==> config.mk <==
export PLATFORM = asap7
export DESIGN_NAME = time_ctrl_seq
export DESIGN_NICKNAME = d
export VERILOG_FILES = /design/src/rtl/time_ctrl_pkg.sv /design/src/rtl/time_ctrl_hold_cnt.sv /design/src/rtl/time_ctrl_seq.sv
export SDC_FILE = /design/constraint.sdc
export NUM_CORES = 1
export LEC_CHECK = 0
export BUFFER_PORTS_ARGS = -buffer_cell BUFx3_ASAP7_75t_R
export CORE_MARGIN = 1.2
export CORE_UTILIZATION = 40
export CORNER = WC
export CTS_CLUSTER_DIAMETER = 50
export CTS_CLUSTER_SIZE = 8
export DETAILED_ROUTE_END_ITERATION = 16
export HOLD_SLACK_MARGIN = 10.0
export PLACE_DENSITY = 0.58
export SETUP_SLACK_MARGIN = 20.0
export SYNTH_ARGS = -nofsm -noshare
export SYNTH_HDL_FRONTEND = slang
export SYNTH_HIERARCHICAL = 1
export SYNTH_MINIMUM_KEEP_SIZE = 0
export SYNTH_SLANG_ARGS = --single-unit
==> constraint.sdc <==
# times in ps, capacitances in fF
create_clock -name clk -period 1780 [get_ports clk]
set_input_delay 267 -clock clk [delete_from_list [all_inputs] [get_ports clk]]
set_output_delay 267 -clock clk [all_outputs]
set_load 2 [all_outputs]
==> src/rtl/time_ctrl_pkg.sv <==
// Shared types and constants for the sweep-time controller.
// One-hot state encoding keeps the per-state decode down to single-bit tests.
package time_ctrl_pkg;

  typedef enum logic [5:0] {
    INIT_ST = 6'b000001,
    SYNC_ST = 6'b000010,
    CNT_ST  = 6'b000100,
    WAIT_ST = 6'b001000,
    LOOP_ST = 6'b010000,
    END_ST  = 6'b100000
  } state_t;

  localparam logic [1:0] MODE_SINGLE = 2'd0;
  localparam logic [1:0] MODE_NLOOP  = 2'd1;
  localparam logic [1:0] MODE_CONT   = 2'd2;

endpackage

==> src/rtl/time_ctrl_hold_cnt.sv <==
// Per-sample hold counter: loaded with the hold length, counts down while enabled,
// and flags the final hold cycle so the sequencer can leave WAIT on time.
module time_ctrl_hold_cnt #(
  parameter int W = 8
) (
  input  logic         clk,
  input  logic         rst_i,
  input  logic         load_i,
  input  logic [W-1:0] load_val_i,
  input  logic         en_i,
  output logic         tc_o
);

  localparam logic [W-1:0] ONE_W = {{(W-1){1'b0}}, 1'b1};

  logic [W-1:0] cnt_q;

  always_ff @(posedge clk) begin
    if (rst_i) begin
      cnt_q <= '0;
    end else if (load_i) begin
      cnt_q <= load_val_i;
    end else if (en_i && (cnt_q != '0)) begin
      cnt_q <= cnt_q - ONE_W;
    end
  end

  assign tc_o = (cnt_q == ONE_W);

endmodule

==> src/rtl/time_ctrl_seq.sv <==
// Sweep-time generator: emits a sync pulse and a time index 0..max by step with
// optional per-sample hold, repeating per mode; all outputs are registered.
module time_ctrl_seq
  import time_ctrl_pkg::*;
#(
  parameter int B = 16,
  parameter int W = 8,
  parameter int N = 8
) (
  input  logic         clk,
  input  logic         rst,
  input  logic         start,
  input  logic         stop,
  output logic         busy,
  output logic         sync,
  output logic         valid,
  output logic         last,
  output logic         done,
  output logic [B-1:0] t_out,
  output logic [N-1:0] loop_out,
  input  logic [B-1:0] CNT_MAX_REG,
  input  logic [B-1:0] STEP_REG,
  input  logic [W-1:0] WAIT_REG,
  input  logic [N-1:0] NLOOP_REG,
  input  logic [1:0]   MODE_REG
);

  localparam logic [B-1:0] ONE_B = {{(B-1){1'b0}}, 1'b1};
  localparam logic [N-1:0] ONE_N = {{(N-1){1'b0}}, 1'b1};

  state_t       state_q;
  logic [B-1:0] cnt_q;
  logic [N-1:0] loop_q;
  logic [B-1:0] max_q;
  logic [B-1:0] step_q;
  logic [W-1:0] wait_q;
  logic [N-1:0] nloop_q;
  logic [1:0]   mode_q;
  logic         fin_q;

  logic         busy_q, sync_pipe_q, sync_q, valid_q, last_q, done_q;
  logic [B-1:0] t_q;
  logic [N-1:0] loop_out_q;

  logic         init_st, sync_st, cnt_st, wait_st, loop_st, end_st;
  logic [B:0]   cnt_inc_d;
  logic         sweep_end;
  logic         loop_over;
  logic         hold_load, hold_tc;

  assign init_st = (state_q == INIT_ST);
  assign sync_st = (state_q == SYNC_ST);
  assign cnt_st  = (state_q == CNT_ST);
  assign wait_st = (state_q == WAIT_ST);
  assign loop_st = (state_q == LOOP_ST);
  assign end_st  = (state_q == END_ST);

  // The extra carry bit lets a sweep end cleanly at CNT_MAX = 2^B-1 without wrapping.
  assign cnt_inc_d = {1'b0, cnt_q} + {1'b0, step_q};
  assign sweep_end = (cnt_q == max_q) || (cnt_inc_d > {1'b0, max_q});

  always_comb begin
    loop_over = 1'b1;
    case (mode_q)
      MODE_NLOOP: loop_over = (loop_q == (nloop_q - ONE_N));
      MODE_CONT:  loop_over = !start;
      default:    loop_over = 1'b1;
    endcase
  end

  assign hold_load = cnt_st && (wait_q != '0) && !stop;

  time_ctrl_hold_cnt #(.W(W)) u_hold (
    .clk        (clk),
    .rst_i      (rst),
    .load_i     (hold_load),
    .load_val_i (wait_q),
    .en_i       (wait_st),
    .tc_o       (hold_tc)
  );

  always_ff @(posedge clk) begin
    if (rst) begin
      state_q     <= INIT_ST;
      cnt_q       <= '0;
      loop_q      <= '0;
      max_q       <= '0;
      step_q      <= '0;
      wait_q      <= '0;
      nloop_q     <= '0;
      mode_q      <= '0;
      fin_q       <= 1'b0;
      busy_q      <= 1'b0;
      sync_pipe_q <= 1'b0;
      sync_q      <= 1'b0;
      valid_q     <= 1'b0;
      last_q      <= 1'b0;
      done_q      <= 1'b0;
      t_q         <= '0;
      loop_out_q  <= '0;
    end else begin
      busy_q      <= sync_st || cnt_st || wait_st || loop_st;
      valid_q     <= cnt_st || wait_st;
      loop_out_q  <= loop_q;
      // Two-stage sync so the pulse lands on the first sample of the sweep.
      sync_pipe_q <= sync_st && !stop;
      sync_q      <= sync_pipe_q;
      done_q      <= 1'b0;

      if (cnt_st) begin
        t_q    <= cnt_q;
        last_q <= sweep_end;
      end else if (!wait_st) begin
        last_q <= 1'b0;
      end

      case (state_q)
        INIT_ST: begin
          if (start) begin
            max_q   <= CNT_MAX_REG;
            step_q  <= (STEP_REG == '0) ? ONE_B : STEP_REG;
            wait_q  <= WAIT_REG;
            nloop_q <= (NLOOP_REG == '0) ? ONE_N : NLOOP_REG;
            mode_q  <= MODE_REG;
            cnt_q   <= '0;
            loop_q  <= '0;
            state_q <= SYNC_ST;
          end
        end
        SYNC_ST: state_q <= stop ? END_ST : CNT_ST;
        CNT_ST: begin
          if (stop) begin
            state_q <= END_ST;
          end else if (wait_q != '0) begin
            // The final sample also gets its hold; remember to leave WAIT for LOOP.
            fin_q   <= sweep_end;
            state_q <= WAIT_ST;
            if (!sweep_end) cnt_q <= cnt_inc_d[B-1:0];
          end else if (sweep_end) begin
            state_q <= LOOP_ST;
          end else begin
            cnt_q <= cnt_inc_d[B-1:0];
          end
        end
        WAIT_ST: begin
          if (stop) begin
            state_q <= END_ST;
          end else if (hold_tc) begin
            state_q <= fin_q ? LOOP_ST : CNT_ST;
          end
        end
        LOOP_ST: begin
          if (stop) begin
            state_q <= END_ST;
          end else if (loop_over) begin
            state_q <= END_ST;
            done_q  <= 1'b1;
          end else begin
            loop_q  <= loop_q + ONE_N;
            cnt_q   <= '0;
            state_q <= SYNC_ST;
          end
        end
        END_ST: if (!start) state_q <= INIT_ST;
        default: state_q <= INIT_ST;
      endcase
    end
  end

  assign busy     = busy_q;
  assign sync     = sync_q;
  assign valid    = valid_q;
  assign last     = last_q;
  assign done     = done_q;
  assign t_out    = t_q;
  assign loop_out = loop_out_q;

endmodule

# --- After elaboration in Yosys (flattened, before gate mapping) ---
# Index checks and enable logic that the tools add are counted.
classes:
  n_reduce_logical: 24
  n_bitwise: 2
  n_addsub: 4
  mux: 30
  n_lt_le_gt_ge: 1
  n_eq_ne: 20
ops:
  columns: ["cell", "n"]
  rows:
  - ["$mux W16", 6]
  - ["$mux W6", 10]
  - ["$mux W8", 6]
  - ["$pmux W16 S3", 1]
  - ["$pmux W6 S6", 1]
  - ["$add A16 B16 Y17", 1]
  - ["$gt A17 B16 Y1", 1]
  - ["$eq A16 B16 Y1", 1]
  - ["$logic_not A16 Y1", 1]
  - ["$pmux W8 S2", 1]
  - ["$reduce_bool A8 Y1", 2]
  - ["$sub A8 B1 Y8 const B", 2]
  - ["$ne A2 B2 Y1 const B", 7]
  - ["$add A8 B1 Y8 const B", 1]
  - ["$eq A8 B1 Y1 const B", 1]
  - ["$eq A8 B8 Y1", 1]
  - ["$logic_not A8 Y1", 1]
  - ["$reduce_and A4 Y1", 2]
  - ["$eq A6 B1 Y1 const B", 1]
  - ["$eq A6 B2 Y1 const B", 1]
  - ["$eq A6 B3 Y1 const B", 1]
  - ["$eq A6 B4 Y1 const B", 1]
  - ["$eq A6 B5 Y1 const B", 1]
  - ["$eq A6 B6 Y1 const B", 1]
  - ["17 further kinds", 29]
totals:
  register_bits: 119
  output_inout_bits: 29
  word_cells: 99

# --- Longest topological paths before layout ---
# Gate-level depths: netlist of run 1.
depth:
  ltp_word: 7
  depth_mapped: 16

# --- Hierarchy ---
# The synthesis of run 1 kept the hierarchy.
modules_own_cells:
  columns: ["mod", "seq_area_each_um2", "n_inst", "cells_each", "area_each_um2"]
  rows:
  - ["time_ctrl_seq", 32.368, 1, 885, 110.808]
  - ["time_ctrl_hold_cnt", 2.333, 1, 63, 8.311]

# --- Worst setup path before layout of run 1 ---
# Ideal clock, no wire load.
synth_timing:
  path_kind: "register -> register"
  from: "register cnt_q[0] (netlist name)"
  to: "register cnt_q[10] (netlist name)"
  setup_time_ps: 30.0
  path_buffers: 3
  synth_period_minus_slack_ps: 786.6
  t_required_ps: 1750.0
  stages_incl_launch_ff: 17
  arrival_ps: 756.6
  path_slack_ps: 993.4
  cell_sequence: "DFFHQNx1 BUFx3 NOR2x1 FAx1 MAJx2 MAJx2 OR3x1 BUFx6f AO21x1 OA211x2 OA33x2 AO211x2 AO221x1 NAND2x2 AOI21x1 BUFx6f OAI21x1"

==> results.cfg, run 1 <==
[outcome]
outcome = finished clean

[yosys]
ys_seq_elements = 119
ys_seq_area_share_pct = 29.1
ys.flop_type = DFFHQNx1
yosysMostFrequentCell = DFFHQNx1
yosysWarningCount = 33
synth_common_cells = 119 x DFFHQNx1, 113 x BUFx2, 95 x INVx1
avgSynthCellArea_um2 = 0.126
yosysTopAreaCell = DFFHQNx1
syn-num-nets = 1003
async_flop_share_pct = 0
synth_cells = 948
synth_area_leaders = DFFHQNx1 29%, XNOR2x2 8.5%, OA211x2 8.3%, BUFx2 6.9%, NAND2x1 4.9%
synth_cell_types = 48
syn_area_um2 = 119
synth_top_area_share_pct = 29.1

[hold_path]
min_path_type = reg2reg

[setup_path]
crit_top_cell = MAJx2
critPathTopFamily = compound AO/OA/AOI/OAI gates
crit_type = reg2reg
crit_path_start_kind = register
cp_max_fo = 22
crit_chain = NOR2x1, FAx1, MAJx2, MAJx2, OR3x1, AO21x1, OA211x2, OA33x2, AO211x2, AO221x1, NAND2x2, AOI21x1, BUFx2, OAI21x1
cp.arrival_ps = 1037
crit_required_ps = 1874
endpoint_kind = register
slowest_stage = DFFHQNx1
critPathBufInv = 1
slowest_delay_ps = 112
r2r_slack_ps = 838

[route]
vias = 8193
dr.first_iter.drc_count = 161
drc = 0
m4_length_um = 141
m2_length_mm = 1.04
firstDrtPassIters = 3
wl_m3_mm = 1.32
totalWireLength_mm = 2.57
topRoutingLayerUsed = M5
vias_per_cell = 7.69
antenna_left = 0
wl_per_cell_um = 2.41

[cts]
cts_root_buffer = BUFx4
cts_max_path_buffers = 2
clkSinkCount = 119
htree_levels = 4
postCtsSetupBuffers = 0
cts_buffers = 17
cts_tree = built
hold_buffers = 0
ctsResizeCount = 0
clkSlewWorstSetupHoldPaths_ps = 24
insertion_delay_ps = 131

[timing]
slew_headroom_pct = 27.1
tightest_slew_ps = 233
finalHoldViolCount = 0
finClkSkew_ps = 15.4
drv_slew = 0
fin_setup_tns_ps = 0
rsz0062_at_grt = false
fin_crit_sh_pct = 52.9
max_clock_freq_mhz = 1060
fin_crit_ps = 942
final-setup-viol-count = 0

[global_route]
grt_pass1_wl_mm = 3.95
grt_pass1_vias = 7430
grt.overflow.total = 0
gr-usage-all-layers_pct = 8.08
grt_max_degree = 49

[floorplanning]
die_x_um = 19.7
core_um2 = 292
die_area_um2 = 386
die_y_um = 19.7
top_level_ports = 83
start_util_pct = 40.8
num_rows = 63

[placement]
dp_hpwl_mm = 1.94
dp.cells = 1034
place_congestion = 0.564
numPortBuffers = 82

[final_layout]
antennaDiodeCount = 0
multi_input_area_um2 = 70.2
synthToLayoutAreaGrowth_pct = 6.65
final_cells = 1066
nets = 982
n_fill_cell = 1484
seq_area_um2 = 34.7
drive_gt1_share_pct = 42.2

[job]
max-cap-violations = 0

[pwr]
ir_drop_v = 0.000793
leakagePower_nw = 1640
power-per-cell-area_nw_per_um2 = 2570
totalPowerFinal_mw = 0.326
[report_power, final]
part	internal [mW]	total, mW	switching (mW)
registers	0.0834	0.0979	0.0142
logic	0.0749	0.149	0.0725
clock network	0.0484	0.0795	0.0309
[placed cells by master, fill, tap and decap left out, types with 23 or more instances in the layout]
cell type,synthesis,layout
DFFHQNx1,119,119
OA211x2,85,85
OR5x1,24,24
OAI21x1,29,29
NAND2x1,67,67
OR2x2,29,29
BUFx3,6,82
INVx1,95,94
AND2x2,30,30
AO21x1,46,46
OA21x2,23,23
XNOR2x2,63,63
AND3x1,25,25
[cell families after synthesis]
group / share of synthesized area [%]
AND/OR/NAND/NOR: 22.6
adder cells (fa/ha/maj): 1.27
buffers and inverters: 11.9
XOR/XNOR: 10.7
AO/OA/AOI/OAI: 24.4
flip-flops: 29.1
[layout make-up]
type,count,area share [%]
clock buffer,21,3.78
clock inverter,11,1.43
inverter,95,3.28
multi-input combinational,606,55.3
sequential,119,27.3
tap,126,2.89
timing repair buffer,88,6.03
[stage by stage]
stage                     setup slack (ps)  util [%]  hold WS [ps]  instance area (um2)
after floorplan                        993         -          71.7                  119
after global placement                 863      41.2          72.8                  120
after detailed placement               858      41.2          74.3                  120
after CTS                              851      43.5          68.8                  127
after global routing                   808      43.5          71.8                  127
final                                  838      43.5          68.1                  127
[layer usage]
metal	vias to the layer above	global-route usage, %
M7	-	0
M2	4582	18.1
M1	3212	-
M3	331	17.0
M4	68	2.08
M5	0	1.94
M6	0	0
[sequential cells by signal, indices dropped and copies added (netlist names)]
| register | count |
|---|---|
| cnt_q | 16 |
| max_q | 16 |
| step_q | 16 |
| t_out | 16 |
| loop_out | 8 |
| loop_q | 8 |
| nloop_q | 8 |
| u_hold/cnt_q | 8 |
| wait_q | 8 |
| state_q | 6 |
| mode_q | 2 |
| busy | 1 |
| done | 1 |
| fin_q | 1 |
| last | 1 |
| sync | 1 |
| sync_pipe_q | 1 |
| valid | 1 |
[worst paths after layout]
check,startpoint,end,cells after the start
worst min-delay path,sync_pipe_q,sync,1
worst max register to register,cnt_q[0],cnt_q[7],14
worst max-delay path,cnt_q[0],cnt_q[7],14
worst min register to register,sync_pipe_q,sync,1
Note: power is estimated with default switching activity, not from simulation.
==> run 2: changes to the inputs <==
Settings changed: PLACE_DENSITY 0.58 to 0.6.
Clock period 1780 ps to 830 ps, I/O delays scaled along.
==> run 2 against run 1 <==
Against the previous run:
- sequential share of layout area fell by 0.67 points
- critical endpoint is now cnt_q[14]
- critical path depth rose by 1
- final area up 2.5%
- highest routed layer unchanged
==> results.cfg, run 2 (same netlist as run 1, synthesis figures left out) <==
[outcome]
outcome = finished clean

[route]
antenna_left = 0
firstDrtPassIters = 3
totalWireLength_mm = 2.62
vias = 8307
dr.first_iter.drc_count = 166
drc = 0
wl_per_cell_um = 2.39
vias_per_cell = 7.59

[cts]
cts_max_path_buffers = 2
hold_buffers = 0
htree_levels = 4
cts_tree = built
clkSinkCount = 119
cts_buffers = 17
clkSlewWorstSetupHoldPaths_ps = 26
cts_root_buffer = BUFx4
insertion_delay_ps = 126

[timing]
fin_crit_sh_pct = 96.0
rsz0062_at_grt = true
slew_headroom_pct = 18.1
fin_setup_tns_ps = 0
tightest_slew_ps = 262
drv_slew = 0
max_clock_freq_mhz = 1260
final-setup-viol-count = 0
finClkSkew_ps = 9.64
fin_crit_ps = 797
finalHoldViolCount = 0
setup_ws_ps = 33.4

[global_route]
grt_max_degree = 39
gr-usage-all-layers_pct = 8.18
grt.overflow.total = 0
grt_pass1_vias = 7693
grt_pass1_wl_mm = 4.04

[final_layout]
seq_area_um2 = 34.7
synthToLayoutAreaGrowth_pct = 9.36
antennaDiodeCount = 0
n_fill_cell = 1477
multi_input_area_um2 = 70.4
final_cell_area_um2 = 130
nets = 1011
drive_gt1_share_pct = 44.6
final_common_cell = DFFHQNx1
final_cell_mix = 118 x DFFHQNx1, 92 x INVx1, 87 x BUFx3

[setup_path]
cp_max_fo = 11
r2r_slack_ps = 33
reg2reg_from = step_q[0]
cp.arrival_ps = 894
crit_type = reg2reg
endpoint_kind = register
worstReg2RegEnd = cnt_q[14]
crit_required_ps = 927
critPathLaunch = step_q[0]
crit_path_start_kind = register
r2r_cells = 15

[placement]
place_congestion = 0.578
dp_hpwl_mm = 1.98
placed_cell_area_um2 = 123
dp_worst_setup_slack_ps = 8.64
numPortBuffers = 82

[hold_path]
min_from = stop
min_path_type = in2reg
min_to = done
whs_path_depth = 3

[pwr]
p_sw_share_pct = 35.6
pwr-share-clk_pct = 25.6
leakagePower_nw = 1700
p_comb_share_pct = 45.7
ir_drop_v = 0.00183
power.internal_mw = 0.466
p_seq_share_pct = 28.8
power.switching_mw = 0.258
power-per-cell-area_nw_per_um2 = 5570

[floorplanning]
num_rows = 63
die_y_um = 19.7
die_x_um = 19.7
die_area_um2 = 386
top_level_ports = 83
start_util_pct = 40.8
core_um2 = 292

[job]
max-cap-violations = 0
==> run 2: cell types whose count changed in the layout (fill, tap and decap cells not counted), sizes merged <==
cell / previous run / this run
CKINVDC: 3 / 4
BUF: 109 / 140
INV: 103 / 100
==> run 2: what timing repair did <==
action,4_1_cts,5_1_grt
endpoints found under the setup margin,14,20
setup buffers,1,1
pin swaps,1,4
endpoints found under the hold margin,0,0
gates cloned,0,0
gates resized for setup,1,6
==> run 2: metrics by stage <==
| step | std cells | total power [mW] | hold WS [ps] | util (%) |
|---|---|---|---|---|
| after floorplan | 948 | 0.521 | 71.7 | - |
| after global placement | 1061 | 0.543 | 73.0 | 42.0 |
| after detailed placement | 1061 | 0.542 | 72.4 | 42.0 |
| after CTS | 1094 | 0.726 | 40.5 | 44.5 |
| after global routing | 1095 | 0.750 | 38.5 | 44.6 |
| final | 1095 | 0.726 | 41.6 | 44.6 |
==> run 2: power groups by stage <==
stage	combinational [mW]	sequential [mW]	clock (mW)
floorplan	0.317	0.205	0
global placement	0.330	0.213	0
detailed placement	0.329	0.213	0
CTS	0.331	0.209	0.187
global route	0.348	0.211	0.191
finish	0.332	0.209	0.186
==> run 2: worst max path at each step <==
stage                            end  slack, ps  cells after the start
after floorplan            cnt_q[10]         43                     16
after global placement    state_q[1]         14                     15
after detailed placement  state_q[1]          9                     15
after CTS                   cnt_q[4]         21                     15
after global routing        cnt_q[4]         17                     15
final                      cnt_q[14]         33                     15
==> run 2: critical path, stage by stage, from the launching register on <==
cell and delay, ps:
DFFHQNx1 84, NOR2x1 30, FAx1 44, MAJx2 49
MAJx2 38, BUFx3 35, XNOR2x2 58, XNOR2x2 44
AND5x1 64, AND4x1 52, AND5x2 60, AO221x1 47
NAND2x2 21, BUFx3 43, OR5x1 84, OAI21x1 16
==> run 2: layout make-up <==
class                           instances  share of cell area, %
Clock buffer                           23                   4.24
Clock inverter                          9                   1.41
Inverter                               95                   3.22
Multi-Input combinational cell        606                   54.0
Sequential cell                       119                   26.6
Tap cell                              126                   2.82
Timing Repair Buffer                  117                   7.63
==> run 2: per-layer routing <==
metal	global-route usage, %	routed length [um]	share of wire [%]
M2	18.1	1050	40
M4	2.18	169	6.5
M6	0	0	0
M3	17.3	1320	50
M7	0	0	0
M5	1.94	76	2.9
